===== src/rtl/sum_recover_sub_if.sv =====
// Handshaked operand bundle for sum_recover_sub: sum/b in, recovered addend and flags out.
// A transfer happens on a side only in a cycle where both its valid and ready are high.
interface sum_recover_sub_if #(
  parameter int width = 16
);
  logic             in_valid;
  logic             in_ready;
  logic [width:0]   sum;
  logic [width-1:0] b;
  logic             out_valid;
  logic             out_ready;
  logic [width-1:0] a;
  logic             underflow;
  logic             range_err;

  modport master (
    output in_valid, sum, b, out_ready,
    input  in_ready, out_valid, a, underflow, range_err
  );

  modport slave (
    input  in_valid, sum, b, out_ready,
    output in_ready, out_valid, a, underflow, range_err
  );
endinterface


===== src/rtl/sum_recover_sub.sv =====
// Two-stage split subtractor recovering a = sum - b from an adder result:
// low half and its borrow in stage 1, high half with borrow and the flags in stage 2.
module sum_recover_sub #(
  parameter int width = 16
) (
  input  logic                clk,
  input  logic                rst,
  input  logic                en,
  sum_recover_sub_if.slave    io
);
  localparam int LO = width / 2;

  logic             s1_valid_q;
  logic [LO-1:0]    lo_diff_q;
  logic             borrow_q;
  logic [LO:0]      sum_hi_q;
  logic [LO-1:0]    b_hi_q;

  logic             s2_valid_q;
  logic [width-1:0] a_q;
  logic             underflow_q;
  logic             range_err_q;

  logic             adv1;
  logic             adv2;
  logic             in_ready;
  logic             accept;
  logic [LO:0]      lo_full;
  logic [LO+1:0]    hi_diff;
  logic [width-1:0] a_d;
  logic             underflow_d;
  logic             range_err_d;

  always_comb begin
    adv2     = !s2_valid_q || io.out_ready;
    adv1     = !s1_valid_q || adv2;
    in_ready = en && !rst && adv1;
    accept   = io.in_valid && in_ready;
    lo_full  = {1'b0, io.sum[LO-1:0]} - {1'b0, io.b[LO-1:0]};
    // hi_diff concatenated above lo_diff reproduces the full (width+2)-bit difference
    hi_diff  = {1'b0, sum_hi_q} - {2'b00, b_hi_q} - {{(LO+1){1'b0}}, borrow_q};
    a_d         = {hi_diff[LO-1:0], lo_diff_q};
    underflow_d = hi_diff[LO+1];
    range_err_d = !hi_diff[LO+1] && hi_diff[LO];
  end

  always_ff @(posedge clk) begin
    if (rst) begin
      s1_valid_q  <= 1'b0;
      lo_diff_q   <= '0;
      borrow_q    <= 1'b0;
      sum_hi_q    <= '0;
      b_hi_q      <= '0;
      s2_valid_q  <= 1'b0;
      a_q         <= '0;
      underflow_q <= 1'b0;
      range_err_q <= 1'b0;
    end else if (en) begin
      if (adv1) begin
        s1_valid_q <= accept;
        if (accept) begin
          lo_diff_q <= lo_full[LO-1:0];
          borrow_q  <= lo_full[LO];
          sum_hi_q  <= io.sum[width:LO];
          b_hi_q    <= io.b[width-1:LO];
        end
      end
      // Result registers only move when a valid stage-1 entry is promoted
      if (adv2) begin
        s2_valid_q <= s1_valid_q;
        if (s1_valid_q) begin
          a_q         <= a_d;
          underflow_q <= underflow_d;
          range_err_q <= range_err_d;
        end
      end
    end
  end

  assign io.in_ready  = in_ready;
  assign io.out_valid = en && !rst && s2_valid_q;
  assign io.a         = a_q;
  assign io.underflow = underflow_q;
  assign io.range_err = range_err_q;
endmodule


===== src/flat_wrapper.sv =====
// flat-port wrapper written by rule: the top's interface ports become plain ports
module sum_recover_sub_flat 
#(
  parameter int width = 16
)
  (clk, rst, en, io_in_valid, io_sum, io_b, io_out_ready, io_in_ready, io_out_valid, io_a, io_underflow, io_range_err);
  sum_recover_sub_if #(.width(width)) io_i ();
  input  logic clk;
  input  logic rst;
  input  logic en;
  input wire logic [$bits(io_i.in_valid)-1:0] io_in_valid;
  input wire logic [$bits(io_i.sum)-1:0] io_sum;
  input wire logic [$bits(io_i.b)-1:0] io_b;
  input wire logic [$bits(io_i.out_ready)-1:0] io_out_ready;
  output wire logic [$bits(io_i.in_ready)-1:0] io_in_ready;
  output wire logic [$bits(io_i.out_valid)-1:0] io_out_valid;
  output wire logic [$bits(io_i.a)-1:0] io_a;
  output wire logic [$bits(io_i.underflow)-1:0] io_underflow;
  output wire logic [$bits(io_i.range_err)-1:0] io_range_err;
  assign io_i.in_valid = io_in_valid;
  assign io_i.sum = io_sum;
  assign io_i.b = io_b;
  assign io_i.out_ready = io_out_ready;
  assign io_in_ready = io_i.in_ready;
  assign io_out_valid = io_i.out_valid;
  assign io_a = io_i.a;
  assign io_underflow = io_i.underflow;
  assign io_range_err = io_i.range_err;
  sum_recover_sub #(.width(width)) u_core (.clk(clk), .rst(rst), .en(en), .io(io_i));
endmodule

===== config.mk =====
export PLATFORM = ihp-sg13g2
export DESIGN_NAME = sum_recover_sub_flat
export DESIGN_NICKNAME = d
export VERILOG_FILES = /design/src/rtl/sum_recover_sub_if.sv /design/src/rtl/sum_recover_sub.sv /design/src/flat_wrapper.sv
export SDC_FILE = /design/constraint.sdc
export NUM_CORES = 1
export LEC_CHECK = 0
export BUFFER_PORTS_ARGS = -buffer_cell sg13g2_buf_2
export CORE_AREA = 24 24 117 120
export CTS_BUF_LIST = sg13g2_buf_8
export DETAILED_ROUTE_END_ITERATION = 10
export DIE_AREA = 0 0 141 144
export PLACE_DENSITY = 0.83
export SLEW_MARGIN = 40
export SYNTH_ARGS = -nofsm -noshare
export SYNTH_HDL_FRONTEND = slang
export SYNTH_SLANG_ARGS = --single-unit

===== constraint.sdc =====
create_clock -name clk -period 1.4 [get_ports clk]
set_input_delay 0.14 -clock clk [delete_from_list [all_inputs] [get_ports clk]]
set_output_delay 0.14 -clock clk [all_outputs]
set_load 0.01 [all_outputs]

==> results.ini, run 1 <==
[run_status]
status=finished clean

[setup_path]
crit_buf_inv=1
slowest_delay_ns=0.21
cpMostUsedCell=a21o_1
criticalPathCategory=flip-flop to flip-flop
crit_path_start_kind=flip-flop
cp.required_ns=1.45
critPathTopFamily=compound AO/OA/AOI/OAI gates
slowest_stage=dfrbpq_1
cp-end-kind=flip-flop
arrival_ns=1.33
crit_fanout=6
path_cells=nor2b_1 -> a221oi_1 -> buf_2 -> nor4_1 -> a21o_1 -> a21o_1 -> or2_1 -> a21oi_2

[floorplanning]
core_um2=8400
rows=24
initial_core_util=0.570
nWellTaps=0
fp.dieW_um=141
ios=58
die_area_um2=20300
chipHeight_um=144

[sta]
drv_fanout=0
slew_violations=0
fmax_ghz=0.784
post-route-min-period_ns=1.28
clock_skew_ns=0.00271
setup_viol=0
final.setup.tns_ns=0
finalHoldViolations=0
period_share=0.912
slew_headroom=0.870
worst_pin_slew_ns=0.325
grt_setup_unrepaired=false

[power_and_ir_drop]
p_leak_nw=184
p_int_mw=2.44
peakVddDrop_mv=4.47
p_clk_frac=0.269
combPwrFrac=0.099
switching_share=0.169
switchingPower_mw=0.496
power_frac_seq=0.632
power_density_nw_per_um2=495

[yosys]
yosysTopAreaCell=dfrbpq_1
synth_area_um2=4790
syn_area_per_cell_um2=14.6
ys_warn_count=1
ys_seq_area_frac=0.471
synthTopCellsByArea=dfrbpq_1 47%, nand2_1 12%, a21oi_1 9.1%
synth_top_area_frac=0.471
ys_types=30
ys_seq_elements=46
synthCells=328

[clock_tree]
cts_buffer_depth=2
cts.sinks=46
cts_tree=built
cts_root_buf=buf_8
clk_latency_ns=0.17
clk_pin_slew_ns=0.03
ctsHoldBuffers=0
cts-buffers-inserted=9
htree_levels=3

[finish]
antenna_cells=0
fillers=421
multi_input_area_um2=2330
regArea_um2=2250
finalNonFillerCells=448
nets=486
syn2layout_area_growth_pct=23.8
drive_above_1_share=0.174

[detailed_routing]
wl_per_cell_um=21.6
dr_total_vias=2452
vias_per_cell=5.47
drc=0
drtIter0Drc=182
highest_layer=Metal4
routed-wl-metal3_um=3850
wl_metal2_um=5440
drt-total-wl_um=9670
drt.antenna.violating_nets=0
first_pass_iters=4
wl_metal4_um=386

[global_route]
grt_pass1_vias=2480
grt_pass1_wl_um=15300
grt_use_total=0.0669
antenna_found_initial=0
grt_max_degree=9
grt-ovfl-total=0

[worst_hold_path]
hp-class=input port to flip-flop

[placement]
place_hpwl_um=8000
gp_congestion=0.511
port_buffers=57
dp_cells=436

[job]
max-cap-violations=0

final timing paths:
path,startpoint,to,slack [ns],depth (start not counted)
hold reg to reg,u_core.lo_diff_q[4]$_SDFFE_PP0P_,u_core.lo_diff_q[4]$_SDFFE_PP0P_,0.29,2
setup reg to reg,u_core.borrow_q$_SDFFE_PP0P_,u_core.io.range_err$_SDFFE_PP0P_,0.12,8
setup / recovery,u_core.borrow_q$_SDFFE_PP0P_,u_core.io.range_err$_SDFFE_PP0P_,0.12,8
hold / removal,io_sum[10],u_core.sum_hi_q[2]$_SDFFE_PP0P_,0.14,3
kinds of logic (layout without fill, tap and decap cells):
logic type             after synthesis  in the layout  synth area share
AND/OR/NAND/NOR                    150            150             0.254
AO/OA/AOI/OAI                       78             78             0.157
flip-flops                          46             46             0.471
buffers and inverters               28            103            0.0406
XOR/XNOR                            24             24            0.0728
other                                1             46           0.00152
multiplexers                         1              1           0.00379
metrics by stage:
step | power (mW) | setup WS, ns | area, µm² | util | hold WS (ns)
floorplan | 2.05 | 0.217 | 5110 | - | 0.246
global placement | 2.14 | 0.157 | 5690 | 0.677 | 0.279
detailed placement | 2.15 | 0.134 | 5690 | 0.677 | 0.285
CTS | 2.95 | 0.123 | 5910 | 0.704 | 0.132
global route | 3.04 | 0.0375 | 5920 | 0.705 | 0.132
finish | 2.93 | 0.124 | 5920 | 0.705 | 0.140
final cells by class:
class | instances | area share
multi-input cells | 253 | 0.394
flip-flops and latches | 46 | 0.380
repair buffers | 79 | 0.120
tie cells | 46 | 0.0564
clock buffers | 9 | 0.0358
inverters | 13 | 0.0123
clock inverters | 2 | 0.00184
synthesized netlist by cell type (all sizes together):
library cell and count:
nand3 8, a22oi 4, a21oi 49, a21o 2, buf 15, dfrbpq 46
tiehi 1, a221oi 4, xnor2 15, nand3b 2, xor2 9, o21ai 19
nand2b 10, or2 4, nor2 20, nor4 1, nor3 12, and3 3
nor2b 10, and2 3, inv 13, mux2 1, nand2 77
power groups by stage:
stage | combinational [mW] | sequential (mW) | clock, mW
5_1_grt | 0.324 | 1.86 | 0.857
3_5_place_dp | 0.284 | 1.87 | 0
6_report | 0.290 | 1.85 | 0.790
4_1_cts | 0.285 | 1.85 | 0.809
3_3_place_gp | 0.275 | 1.87 | 0
2_1_floorplan | 0.187 | 1.87 | 0
registers in the layout, summed over array words and instances, names as in the netlist:
| signal | count |
|---|---|
| u_core.s2_valid_q | 1 |
| u_core.io.underflow | 1 |
| u_core.b_hi_q | 8 |
| u_core.lo_diff_q | 8 |
| u_core.sum_hi_q | 9 |
| u_core.io.range_err | 1 |
| u_core.s1_valid_q | 1 |
| u_core.borrow_q | 1 |
| u_core.io.a | 16 |
what timing repair did:
action | 4_1_cts | 5_1_grt
setup buffers | 0 | 1
resized for setup | 0 | 1
endpoints found under the setup margin | 0 | 1
tightest hold or removal path, delay by kind of cell:
kind,cells,cell delay [ns]
AO/OA/AOI/OAI,1,0.04
buffers and inverters,1,0.06
AND/OR/NAND/NOR,1,0.03
cells in the final DEF (no fill, tap or decap):
master     n
nand2_1   77
buf_2     62
a21oi_1   48
dfrbpq_1  46
tiehi     46
nor2_1    20
o21ai_1   19
xnor2_1   15
buf_1     15
inv_1     14
nor3_1    11
nand2b_1  10
buf_8     10
nor2b_1    9
xor2_1     9
nand3_1    8
a221oi_1   4
a22oi_1    4
or2_1      4
and2_1     3
a21o_1     2
and3_1     2
nand3b_1   2
inv_2      1
nor2b_2    1
and3_2     1
nor4_1     1
a21oi_2    1
mux2_1     1
nor3_2     1
buf_4      1
layer usage:
layer | vias up | GRT usage
Metal5 | - | 0
Metal1 | 1328 | -
Metal2 | 1053 | 0.179
Metal4 | 0 | 0.00265
Metal3 | 71 | 0.0946
(Power assumes the default switching activity.)
==> run 2: changes to the inputs <==
RECOVER_POWER = 50   (was unset)
==> run 2 against run 1 <==
Clock-buffer cell count unchanged. Final cell count unchanged. Worst hold slack improved by 0.0034 ns. Routed wire length decreased by 0.37%. First-iteration DRC count decreased by 7.7%. Die area unchanged. Sequential share of layout area increased by 0.25 points. Via count decreased by 0.20%. Design area decreased by 0.64%. Critical path depth unchanged. Combinational power decreased by 1%. Sequential power about the same. Critical path type unchanged. Largest power group unchanged.
==> results.ini, run 2 (synthesis gave the netlist of run 1 again) <==
[run_status]
status=finished clean

[sta]
slew_violations=0
hold_slack_ns=0.143
drv_fanout=0
setup_slack_ns=0.129
post-route-min-period_ns=1.27
finalHoldViolations=0
period_share=0.908
fmax_ghz=0.787
grt_setup_unrepaired=false
setup_viol=0
worst_pin_slew_ns=0.339
clock_skew_ns=0.00262
slew_headroom=0.865
final.setup.tns_ns=0

[clock_tree]
cts_root_buf=buf_8
cts_buffer_depth=2
cts_tree=built
cts-buffers-inserted=9
clk_latency_ns=0.17
htree_levels=3
cts.sinks=46
clk_pin_slew_ns=0.03

[detailed_routing]
drc=0
drt.antenna.violating_nets=0
dr_total_vias=2447
drt-total-wl_um=9640
vias_per_cell=5.46
drtIter0Drc=168
wl_per_cell_um=21.5
first_pass_iters=4

[power_and_ir_drop]
p_leak_nw=182
power_density_nw_per_um2=498
peakVddDrop_mv=4.48

[finish]
largest_register_ffs=16
syn2layout_area_growth_pct=23.0
antenna_cells=0
layout_commonest_cell=nand2_1
mostFrequentLayoutCells=77 x nand2_1, 48 x a21oi_1, 46 x dfrbpq_1, 46 x tiehi, 41 x buf_2
fillers=438
regArea_um2=2250
nets=486
drive_above_1_share=0.127
multi_input_area_um2=2330

[floorplanning]
core_um2=8400
nWellTaps=0
die_area_um2=20300
ios=58
chipHeight_um=144
initial_core_util=0.570
fp.dieW_um=141
rows=24

[global_route]
grt_pass1_wl_um=15300
grt_use_total=0.0669
grt-ovfl-total=0
antenna_found_initial=0
grt_pass1_vias=2480
grt_max_degree=9

[placement]
port_buffers=57
gp_congestion=0.511
place_ws_ns=0.134
place_hpwl_um=8000

[setup_path]
cp-end-kind=flip-flop
arrival_ns=1.32
crit_fanout=6
criticalPathCategory=flip-flop to flip-flop
crit_path_start_kind=flip-flop
cp.required_ns=1.45

[worst_hold_path]
hp-class=input port to flip-flop

[job]
max-cap-violations=0

[run 2: worst max-delay path: stages, from the launching register on]
cell	delay, ns
dfrbpq_1	0.21
nor2b_1	0.14
a221oi_1	0.06
buf_2	0.11
nor4_1	0.15
a21o_1	0.18
a21o_1	0.17
or2_1	0.10
a21oi_2	0.05
[run 2: timing repair]
action,4_1_cts,5_1_grt
hold buffers,0,0
hold endpoints to repair,0,0
setup endpoints to repair,0,1
setup buffers,0,1
resized for setup,0,1
[run 2: worst paths after layout]
check	depth (start not counted)	start	to	slack [ns]
worst max-delay path	8	u_core.borrow_q$_SDFFE_PP0P_	u_core.io.range_err$_SDFFE_PP0P_	0.13
worst min register to register	2	u_core.lo_diff_q[4]$_SDFFE_PP0P_	u_core.lo_diff_q[4]$_SDFFE_PP0P_	0.29
worst max register to register	8	u_core.borrow_q$_SDFFE_PP0P_	u_core.io.range_err$_SDFFE_PP0P_	0.13
worst min-delay path	3	io_sum[10]	u_core.sum_hi_q[2]$_SDFFE_PP0P_	0.14
[run 2: final cells by class]
cell class / instances / area share
flip-flops and latches: 46 / 0.383
clock buffers: 9 / 0.0361
inverters: 13 / 0.0123
clock inverters: 2 / 0.00185
multi-input cells: 253 / 0.396
tie cells: 46 / 0.0567
repair buffers: 79 / 0.114
[run 2: routing by layer]
| layer | wire length [µm] | part of all wire | GRT usage | vias to the layer above |
|---|---|---|---|---|
| Metal2 | 5270 | 0.55 | 0.179 | 1047 |
| Metal4 | 479 | 0.050 | 0.00265 | 0 |
| Metal3 | 3880 | 0.40 | 0.0946 | 71 |
| Metal5 | 0 | 0 | 0 | - |
| Metal1 | - | - | - | 1329 |
[run 2: stage by stage]
| stage | power (mW) | instance area, µm² | std cells | util |
|---|---|---|---|---|
| finish | 2.93 | 5890 | 448 | 0.700 |
| global route | 3.04 | 5890 | 448 | 0.700 |
| CTS | 2.95 | 5910 | 447 | 0.704 |
| detailed placement | 2.15 | 5690 | 436 | 0.677 |
| global placement | 2.14 | 5690 | 436 | 0.677 |
| floorplan | 2.05 | 5110 | 373 | - |
[run 2: power breakdown]
group | switching, mW | internal [mW]
Clock | 0.312 | 0.476
Sequential | 0.0207 | 1.83
Combinational | 0.161 | 0.126
==> run 3: changes to the inputs <==
CORE_AREA = 24 24 129 132   (was 24 24 117 120)
DIE_AREA = 0 0 153 156   (was 0 0 141 144)
PLACE_DENSITY = 0.67   (was 0.83)
==> run 3 against run 2 <==
Register-to-register slack improved by 0.02 ns. Worst hold slack got worse by 0.0082 ns. Sequential cell count did not move. First-iteration DRC count did not move. Clock skew fell by 0.0016 ns. Critical path depth fell by 1. Sequential share of layout area rose by 0.19 points. Maximum frequency rose by 1.4%. Setup slack improved by 0.018 ns. Routed wire length fell by 0.23%.
==> results.ini, run 3 (synthesis gave the netlist of run 1 again) <==
[run_status]
status=finished clean

[detailed_routing]
wl_metal2_um=5300
first_pass_iters=4
wl_per_cell_um=21.5
drtIter0Drc=168
routed-wl-metal3_um=4250
dr_total_vias=2372
drc=0
drt-total-wl_um=9620
vias_per_cell=5.31
wl_metal4_um=63
drt.antenna.violating_nets=0

[setup_path]
arrival_ns=1.30
cpMostUsedCell=a21o_1
critPathTopFamily=compound AO/OA/AOI/OAI gates
cp-end-kind=flip-flop
crit_fanout=6
slowest_stage=dfrbpq_1
crit_path_start_kind=flip-flop
criticalPathCategory=flip-flop to flip-flop
cp.required_ns=1.45
crit_buf_inv=0
path_cells=nand2b_1 -> a221oi_1 -> nor4_1 -> a21o_1 -> a21o_1 -> or2_1 -> a21oi_2
slowest_delay_ns=0.20

[finish]
fillers=640
mostFrequentLayoutCells=77 x nand2_1, 48 x a21oi_1, 46 x dfrbpq_1, 46 x tiehi, 39 x buf_1
syn2layout_area_growth_pct=22.4
layout_commonest_cell=nand2_1
largest_register_ffs=16
antenna_cells=0
final_cell_area_um2=5860
nets=485
drive_above_1_share=0.119

[sta]
post-route-min-period_ns=1.25
slew_violations=0
worst_pin_slew_ns=0.309
fmax_ghz=0.798
finalHoldViolations=0
drv_fanout=0
period_share=0.895
grt_setup_unrepaired=false
setup_slack_ns=0.147
final.setup.tns_ns=0
slew_headroom=0.877
setup_viol=0
clock_skew_ns=0.00102

[clock_tree]
cts-buffers-inserted=9
post-cts-setup-buffers=0
cts_root_buf=buf_8
clk_pin_slew_ns=0.03
ctsHoldBuffers=0
cts_tree=built
cts.sinks=46
cts_resized=0
clk_latency_ns=0.17
htree_levels=3
cts_buffer_depth=2

[floorplanning]
core_um2=10700
initial_core_util=0.448
rows=27
ios=58
nWellTaps=0
die_area_um2=23900
fp.dieW_um=153
chipHeight_um=156

[placement]
port_buffers=57
place_ws_ns=0.121
placed_area_um2=5700
place_hpwl_um=7920
gp_congestion=0.504

[power_and_ir_drop]
p_total_mw=2.93
switching_share=0.171
power_density_nw_per_um2=501
p_leak_nw=319
combPwrFrac=0.096
peakVddDrop_mv=4.59
switchingPower_mw=0.503
p_int_mw=2.43
power_frac_seq=0.632
p_clk_frac=0.273

[global_route]
grt_max_degree=9
grt_pass1_vias=2494
grt_use_total=0.0565
antenna_found_initial=0
grt-ovfl-total=0
grt_pass1_wl_um=15200

[worst_hold_path]
hp-class=input port to flip-flop

[job]
max-cap-violations=0

[run 3: cell count changes in the layout (fill, tap and decap cells not counted), sizes merged]
cell,change
buf,-1
[run 3: worst paths after layout]
path	from	cells after the start	endpoint	slack, ns
min reg2reg	u_core.io.a[9]$_SDFFE_PP0P_	2	u_core.io.a[9]$_SDFFE_PP0P_	0.29
min	rst	2	u_core.io.a[0]$_SDFFE_PP0P_	0.14
max reg2reg	u_core.borrow_q$_SDFFE_PP0P_	7	u_core.io.range_err$_SDFFE_PP0P_	0.15
max	u_core.borrow_q$_SDFFE_PP0P_	7	u_core.io.range_err$_SDFFE_PP0P_	0.15
[run 3: cell type report]
cell class              instances  area (µm²)  share of cell area
inverters                      13        72.6              0.0124
tie cells                      46         334              0.0570
clock buffers                   9         212              0.0362
clock inverters                 2        10.9             0.00186
repair buffers                 78         642               0.110
flip-flops and latches         46        2250               0.385
multi-input cells             253        2330               0.398
[run 3: power by group through the flow]
stage                     combinational [mW]  sequential [mW]  clock, mW
after floorplan                        0.187             1.87          0
after global placement                 0.280             1.87          0
after detailed placement               0.286             1.87          0
after CTS                              0.287             1.85      0.824
after global routing                   0.318             1.86      0.875
final                                  0.281             1.85      0.800
[run 3: layer usage]
layer   GRT usage  part of all wire  up-vias
Metal1          -                 -     1322
Metal2      0.144              0.55     1034
Metal3     0.0885              0.44       16
Metal4          0            0.0066        0
Metal5          0                 0        -
[run 3: through the flow]
stage,hold WS (ns),utilization,std cells
after floorplan,0.246,-,373
after global placement,0.284,0.534,436
after detailed placement,0.281,0.534,436
after CTS,0.129,0.555,447
after global routing,0.125,0.548,447
final,0.135,0.548,447
